===== src/rtl/param_sync_fifo.sv =====
// param_sync_fifo: single-clock FIFO with any depth >= 2, exact occupancy count,
// programmable almost-full/almost-empty, optional first-word-fall-through and sticky errors.
module param_sync_fifo #(
    parameter int DATA_WIDTH = 8,
    parameter int MEM_DEPTH  = 333,
    parameter int AF_THRESH  = 330,
    parameter int AE_THRESH  = 3,
    parameter int FWFT       = 0,
    localparam int PTR_WIDTH = $clog2(MEM_DEPTH),
    localparam int CNT_WIDTH = $clog2(MEM_DEPTH + 1)
) (
    input  logic                  CLK,
    input  logic                  RST_n,
    input  logic                  W_EN,
    input  logic [DATA_WIDTH-1:0] I_DATA,
    input  logic                  R_EN,
    input  logic                  CLR_ERR,
    output logic [DATA_WIDTH-1:0] O_DATA,
    output logic                  O_VALID,
    output logic                  FULL,
    output logic                  EMPTY,
    output logic                  ALMOST_FULL,
    output logic                  ALMOST_EMPTY,
    output logic [CNT_WIDTH-1:0]  COUNT,
    output logic                  OVERFLOW,
    output logic                  UNDERFLOW
);

    localparam logic [PTR_WIDTH-1:0] LAST_ADDR = PTR_WIDTH'(MEM_DEPTH - 1);
    localparam logic [PTR_WIDTH-1:0] PTR_ONE   = PTR_WIDTH'(1);
    localparam logic [CNT_WIDTH-1:0] CNT_ONE   = CNT_WIDTH'(1);
    localparam logic [CNT_WIDTH-1:0] CNT_FULL  = CNT_WIDTH'(MEM_DEPTH);
    localparam logic [CNT_WIDTH-1:0] CNT_AF    = CNT_WIDTH'(AF_THRESH);
    localparam logic [CNT_WIDTH-1:0] CNT_AE    = CNT_WIDTH'(AE_THRESH);

    logic [DATA_WIDTH-1:0] mem [MEM_DEPTH];

    logic [PTR_WIDTH-1:0] w_addr_q, w_addr_d;
    logic [PTR_WIDTH-1:0] r_addr_q, r_addr_d;
    logic [CNT_WIDTH-1:0] count_q, count_d;
    logic                 overflow_q, overflow_d;
    logic                 underflow_q, underflow_d;
    logic                 full, empty, wr_ok, rd_ok;

    // Flags come only from the registered count, never from this cycle's requests.
    assign full  = (count_q == CNT_FULL);
    assign empty = (count_q == '0);
    assign wr_ok = W_EN && !full;
    assign rd_ok = R_EN && !empty;

    assign FULL         = full;
    assign EMPTY        = empty;
    assign ALMOST_FULL  = (count_q >= CNT_AF);
    assign ALMOST_EMPTY = (count_q <= CNT_AE);
    assign COUNT        = count_q;
    assign OVERFLOW     = overflow_q;
    assign UNDERFLOW    = underflow_q;

    always_comb begin
        w_addr_d    = w_addr_q;
        r_addr_d    = r_addr_q;
        count_d     = count_q;
        overflow_d  = overflow_q;
        underflow_d = underflow_q;

        // Depth need not be a power of two, so wrap explicitly at the last word.
        if (wr_ok) w_addr_d = (w_addr_q == LAST_ADDR) ? '0 : w_addr_q + PTR_ONE;
        if (rd_ok) r_addr_d = (r_addr_q == LAST_ADDR) ? '0 : r_addr_q + PTR_ONE;

        unique case ({wr_ok, rd_ok})
            2'b10:   count_d = count_q + CNT_ONE;
            2'b01:   count_d = count_q - CNT_ONE;
            default: count_d = count_q;
        endcase

        // A new error in the same cycle as a clear must stay visible.
        if (CLR_ERR)        overflow_d  = 1'b0;
        if (W_EN && full)   overflow_d  = 1'b1;
        if (CLR_ERR)        underflow_d = 1'b0;
        if (R_EN && empty)  underflow_d = 1'b1;
    end

    always_ff @(posedge CLK or negedge RST_n) begin
        if (!RST_n) begin
            w_addr_q    <= '0;
            r_addr_q    <= '0;
            count_q     <= '0;
            overflow_q  <= 1'b0;
            underflow_q <= 1'b0;
        end else begin
            w_addr_q    <= w_addr_d;
            r_addr_q    <= r_addr_d;
            count_q     <= count_d;
            overflow_q  <= overflow_d;
            underflow_q <= underflow_d;
        end
    end

    always_ff @(posedge CLK) begin
        if (wr_ok) mem[w_addr_q] <= I_DATA;
    end

    generate
        if (FWFT == 0) begin : g_std
            logic [DATA_WIDTH-1:0] o_data_q, o_data_d;
            logic                  o_valid_q, o_valid_d;

            always_comb begin
                o_data_d  = o_data_q;
                o_valid_d = rd_ok;
                if (rd_ok) o_data_d = mem[r_addr_q];
            end

            always_ff @(posedge CLK or negedge RST_n) begin
                if (!RST_n) begin
                    o_data_q  <= '0;
                    o_valid_q <= 1'b0;
                end else begin
                    o_data_q  <= o_data_d;
                    o_valid_q <= o_valid_d;
                end
            end

            assign O_DATA  = o_data_q;
            assign O_VALID = o_valid_q;
        end else begin : g_fwft
            // Head word is shown directly; forced to zero while empty so reset reads 0.
            assign O_DATA  = empty ? '0 : mem[r_addr_q];
            assign O_VALID = !empty;
        end
    endgenerate

endmodule


===== config.mk =====
export PLATFORM = asap7
export DESIGN_NAME = param_sync_fifo
export DESIGN_NICKNAME = d
export VERILOG_FILES = /design/src/rtl/param_sync_fifo.sv
export SDC_FILE = /design/constraint.sdc
export NUM_CORES = 2
export LEC_CHECK = 0
export BUFFER_PORTS_ARGS = -buffer_cell BUFx2_ASAP7_75t_R
export CAP_MARGIN = 20
export CORE_MARGIN = 1.2
export CORE_UTILIZATION = 40
export CORNER = TC
export DETAILED_ROUTE_END_ITERATION = 12
export PLACE_DENSITY = 0.61
export SLEW_MARGIN = 20
export SYNTH_ARGS = -nofsm -noshare
export SYNTH_HDL_FRONTEND = slang
export SYNTH_SLANG_ARGS = --single-unit

===== constraint.sdc =====
# times in ps, capacitances in fF
create_clock -name CLK -period 680 [get_ports CLK]
set_input_delay 68 -clock CLK [delete_from_list [all_inputs] [get_ports CLK]]
set_output_delay 68 -clock CLK [all_outputs]
set_load 0.5 [all_outputs]

After elaboration in Yosys (flattened, before gate mapping)

Memory sizes are Yosys's and may differ from the RTL's. A register that Yosys moved wholly into a read port is not among the register bits.
Index checks and enable logic that the tools add are counted.
W data, S select, Z words.

Logic and storage cells: 37
Bits in registers: 30
Input bits: 13
RAM bits: 2664
Memories: 1
Output and inout bits: 24

Memory list:

| memory | words | width | rd ports | clocked after Yosys merged registers in | wr ports | RTL line | text |
|---|---|---|---|---|---|---|---|
| mem    | 333   | 8     | 1        | 1                                       | 1        | 36       | `logic [DATA_WIDTH-1:0] mem [MEM_DEPTH];` |

Equal/unequal tests: 5
$lt $le $gt $ge: 2
Add/sub/neg operators: 4
Muxes and demuxes: 8
Reductions and logical operators: 11

Operators with widths:

| cell                  | count |
|---|---|
| $add A9 B1 Y9 const B | 3 |
| $eq A9 B9 Y1 const B  | 3 |
| $mux W9               | 2 |
| $pmux W9 S2           | 1 |
| $ge A9 B9 Y1 const B  | 1 |
| $le A9 B2 Y1 const B  | 1 |
| $logic_not A9 Y1      | 1 |
| $sub A9 B1 Y9 const B | 1 |
| $reduce_bool A2 Y1    | 3 |
| $mux W1               | 5 |
| $logic_and A1 B1 Y1   | 4 |
| $logic_not A1 Y1      | 3 |
| $eq A2 B1 Y1 const B  | 1 |
| $eq A2 B2 Y1 const B  | 1 |

Logic depth before layout (Yosys ltp)

Depth after elaboration: 5
Gate-level depth with buffers: 16
Mapped depth without buffers: 13

Least setup slack after synthesis

Ideal clock, no wire load.

Path kind: register to register
Start: reg count_q[5], in the netlist COUNT[5]
End: reg count_q[8], in the netlist COUNT[8]
Library setup time: 18.9 ps
Arrival: 453.3 ps
Clock period less this slack: 472.2 ps
Required time: 661.1 ps
Path buffers: 3
Slack: 207.8 ps
Stages on the path, launching flop included: 17
Path through: DFFASRHQNx1 -> BUFx2 -> AND4x1 -> AND4x1 -> BUFx2 -> OR2x2 -> BUFx3 -> INVx2 -> NAND2x2 -> INVx2 -> FAx1 -> AND2x2 -> OR3x1 -> AOI22x1 -> AND5x1 -> OR2x2 -> XNOR2x2

Cells in the longest elaborated chain, start to end: 5
Elaborated cells on any way between the ends: 12
Classes of those cells: add/sub (2); eq/ne (3); mux (1); reduce/logical (6)

Ends and longest elaborated chain:

| element                                           | RTL line | text |
|---|---|---|
| start, declared                                   | 40       | `logic [CNT_WIDTH-1:0] count_q, count_d;` |
| start signal, assigned                            | 93       | `count_q <= count_d;` |
| $logic_not A9 Y1 *                                | 47       | `assign empty = (count_q == '0);` |
| net EMPTY                                         | 21       | `output logic EMPTY,` |
| $logic_not A1 Y1 *                                | 49       | `assign rd_ok = R_EN && !empty;` |
| $logic_and A1 B1 Y1 *                             | 49       |  |
| $eq A2 B1 Y1 or $eq A2 B2 Y1 (tied branches)      | 70       | `unique case ({wr_ok, rd_ok})` |
| $pmux W9 S2 or $reduce_bool A2 Y1 (tied branches) | --       |  |

Mark *: on every way through the listed nets, which the timed path passes. The rest lies on a longest branch.
A chain may end at the register's enable or synchronous reset.

==> run_results.csv <==
group,metric,value,unit
clock_tree,clkTransAtPathRegs,16,ps
global_route,grt_pass1_wl,66790,um
floorplanning,design.core.area,4567,sq um
detailed_routing,ant_nets,0,
floorplanning,die_w,70.12,um
clock_tree,clockRootBuffer,"BUFx16f",
setup_path,crit_type,"reg -> reg",
detailed_routing,m2Wirelength,19570,um
logic_synthesis,ys_seq_area_share,43.13,%
global_route,grt_max_degree,110,
logic_synthesis,synth_top_area_cell,"DFFHQNx1",
place,dp_hpwl,28810,um
pwr,vdd_drop_max,4.306,mV
detailed_routing,wl,47340,um
detailed_routing,m3WireLength,22390,um
place,io_buffer_count,36,
timing,slew_violations,0,
setup_path,endpoint_kind,"register",
timing,layout_min_cycle_time,616.9,ps
logic_synthesis,yosysTopAreaCellShare,42.34,%
detailed_routing,drt_pass1_iterations,4,
floorplanning,die_area,4917,sq um
logic_synthesis,ys_ff_latch,2702,
timing,timing.final.crit_share,90.71,%
logic_synthesis,synthDistinctLibCells,49,
floorplanning,ios,37,
global_route,overflow,0,
logic_synthesis,syn_area_per_cell,0.1292,sq um
timing,hold_viol,0,
setup_path,cpMaxStageDelayCell,"DFFASRHQNx1",
final_layout,finalNonFillerCells,14230,
final_layout,diodes,0,
timing,worst_pin_slew,282.1,ps
logic_synthesis,ys_async_sr_fraction,1.406,%
setup_path,cp_cell_sequence,"BUFx6f, INVx13, BUFx6f, OA211x2, OR4x1, OA21x2, OA211x2, OA221x2, OR5x1, AO22x2",
logic_synthesis,ys_warn_count,1,
outcome,status,"completed",
setup_path,critPathArrivalTime,732,ps
setup_path,endpoint,"O_DATA[2]$_DFFE_PN0P_",
setup_path,worstSetupStartpointType,"register",
setup_path,regToRegStartpoint,"r_addr_q[0]$_DFFE_PN0P_",
logic_synthesis,synth-main-ff-cell,"DFFHQNx1",
clock_tree,clock-sinks,2702,
setup_path,r2r_end,"O_DATA[2]$_DFFE_PN0P_",
setup_path,worstPathRequired,796,ps
timing,finClkSkew,12.21,ps
final_layout,drive_above_1_share,19.78,%
place,place_congestion,0.5893,
timing,finalSetupTns,0,ps
floorplanning,die-height,70.12,um
timing,rsz0062_at_grt,"no",
clock_tree,htree_num_levels,4,
timing,slew_headroom,11.85,%
detailed_routing,vias,123800,
logic_synthesis,synth_area_leaders,"DFFHQNx1 42%, AO21x1 15%, NOR2x1 13%, OA211x2 5.1%, BUFx2 4.1%",
global_route,grtUsageTotal,10.97,%
detailed_routing,route.detailed.drc,0,
timing,setup_violations,0,
setup_path,worstSetupStartpoint,"r_addr_q[0]$_DFFE_PN0P_",
floorplanning,initial_core_util,40.17,%
final_layout,filler_cell_count,21630,
setup_path,reg2reg_slack,63,ps
clock_tree,clock_latency,126,ps
flow_run,maxCapViolCount,0,
place,placed_cells,13910,
clock_tree,cts_buffers,154,
logic_synthesis,synth_area,1835,sq um
detailed_routing,drt_iter0_drc,2635,
final_layout,synthToLayoutAreaGrowth,2.253,%
timing,fmax,1621,MHz
hold_path,hold_path_class,"in -> async",
global_route,grt_pass1_vias,101500,
floorplanning,rows,250,
setup_path,reg2regPathDepth,10,
clock_tree,tritoncts,"done",
clock_tree,clockBufferDepth,4,
setup_path,cp_max_fo,49,
setup_path,cpPeakStageDelay,100,ps
pwr,powerDensity,8568,nW/um^2
detailed_routing,viasPerCell,8.696,
detailed_routing,routedWlPerCell,3.326,um
final_layout,nets,13380,
pwr,power_leakage,1.775,uW
logic_synthesis,synth_cells,14210,
clock_tree,cts_setup_buffers,0,
detailed_routing,wl_m4,4685,um
## state kept, by name, indices dropped and copies added (netlist names)
register / cells
COUNT: 9
mem: 2664
O_DATA: 8
O_VALID: 1
UNDERFLOW: 1
r_addr_q: 9
OVERFLOW: 1
w_addr_q: 9
## kinds of logic after synthesis
logic type                 count (synthesis)  synth area share (%)
adders and majority gates                  1               0.01113
other                                      1              0.002384
xor gates and xnor gates                  18                0.1574
AOI/OAI and AO/OA                       4719                 26.06
buffers and inverters                   1959                 7.164
and+or+nand+nor                         4805                 23.48
DFF                                     2702                 43.13
## cells in the mapped netlist, types with 18 or more instances
library cell  count
AND4x1           26
OA221x2          34
OAI21x1         162
AOI211x1        184
AO21x1         3203
INVx1           598
OR2x2           334
AO221x1          71
OA211x2         798
OA21x2           72
DFFHQNx1       2664
AOI21x1          24
AO22x1           24
OR3x1           124
OAI22x1          43
AO33x2           23
NAND2x1         635
AND2x4          130
NOR2x1         2635
OA33x2           36
OR4x1           108
AND2x2          601
XNOR2x2          18
AND3x1          186
DFFASRHQNx1      38
BUFx3           306
BUFx2          1026
## cells in the final DEF (no fill, tap or decap), drive strengths merged, types with 38 or more instances in the layout
master,n
AO21,3203
DFFHQN,2664
NOR2,2636
OA211,798
AND2,731
NAND2,636
INV,632
BUF,564
OR2,334
AND3,186
AOI211,184
OAI21,162
OR3,124
OR4,108
OA21,72
AO221,71
OAI22,43
DFFASRHQN,38
TIEHI,38
## metrics by stage
stage / utilization (%) / worst slack (ps) / power [uW] / cell area [sq um] / hold slack, ps
final: 41.07 / 63.15 / 16070 / 1876 / 21.91
after CTS: 41.00 / 117.3 / 16010 / 1872 / 1.390
after detailed placement: 39.08 / 126.8 / 11700 / 1785 / 55.80
after floorplan: - / 207.8 / 10490 / 1836 / 46.84
after global placement: 39.08 / 126.7 / 11710 / 1785 / 55.14
after global routing: 41.07 / 78.76 / 16420 / 1876 / 11.69
## critical path: cells and delay by family, from the launching register on
family / cells / cell delay [ps]
buf+inv: 3 / 111
flops: 1 / 100
compound gates: 5 / 219
simple gates: 2 / 85
## worst min path at each step
stage	slack (ps)	end	cells after the start	from
6_report	22	UNDERFLOW$_DFFE_PN0P_	5	RST_n
3_5_place_dp	56	mem[143][7]$_DFFE_PP_	1	mem[143][7]$_DFFE_PP_
3_3_place_gp	55	mem[143][7]$_DFFE_PP_	1	mem[143][7]$_DFFE_PP_
5_1_grt	12	mem[291][6]$_DFFE_PP_	4	I_DATA[6]
2_1_floorplan	47	COUNT[0]$_DFFE_PN0P_	0	RST_n
4_1_cts	1	mem[270][4]$_DFFE_PP_	3	I_DATA[4]
## cell type report
type                            instances  area [sq um]  share of cell area (%)
Multi-Input combinational cell       9543         911.9                   48.61
Timing Repair Buffer                  321         37.34                   1.990
Sequential cell                      2702         791.2                   42.18
Tie cell                               38         1.662                 0.08860
Clock buffer                          243         81.30                   4.334
Clock inverter                         32         3.703                  0.1974
Inverter                              603         26.87                   1.432
Tap cell                              752         21.93                   1.169
## routing by layer
| layer | global-route usage [%] | part of all wire, % | vias up |
|---|---|---|---|
| M7 | 0 | 0 | - |
| M6 | 0.07342 | 0.072 | 0 |
| M5 | 1.108 | 1.4 | 8 |
| M4 | 2.525 | 9.9 | 427 |
| M3 | 21.96 | 47 | 6656 |
| M2 | 27.68 | 41 | 70780 |
| M1 | - | - | 45920 |
## where the power goes
group          switching, uW  internal (uW)  total (uW)
clock                   1750           2670        4420
sequential               272           5330        5600
combinational           3540           2510        6050
## timing repair
item / 4_1_cts / 5_1_grt
hold buffers: 37 / 0
gates resized for setup: 0 / 0
endpoints found under the hold margin: 303 / 0
(Power assumes the default switching activity.)
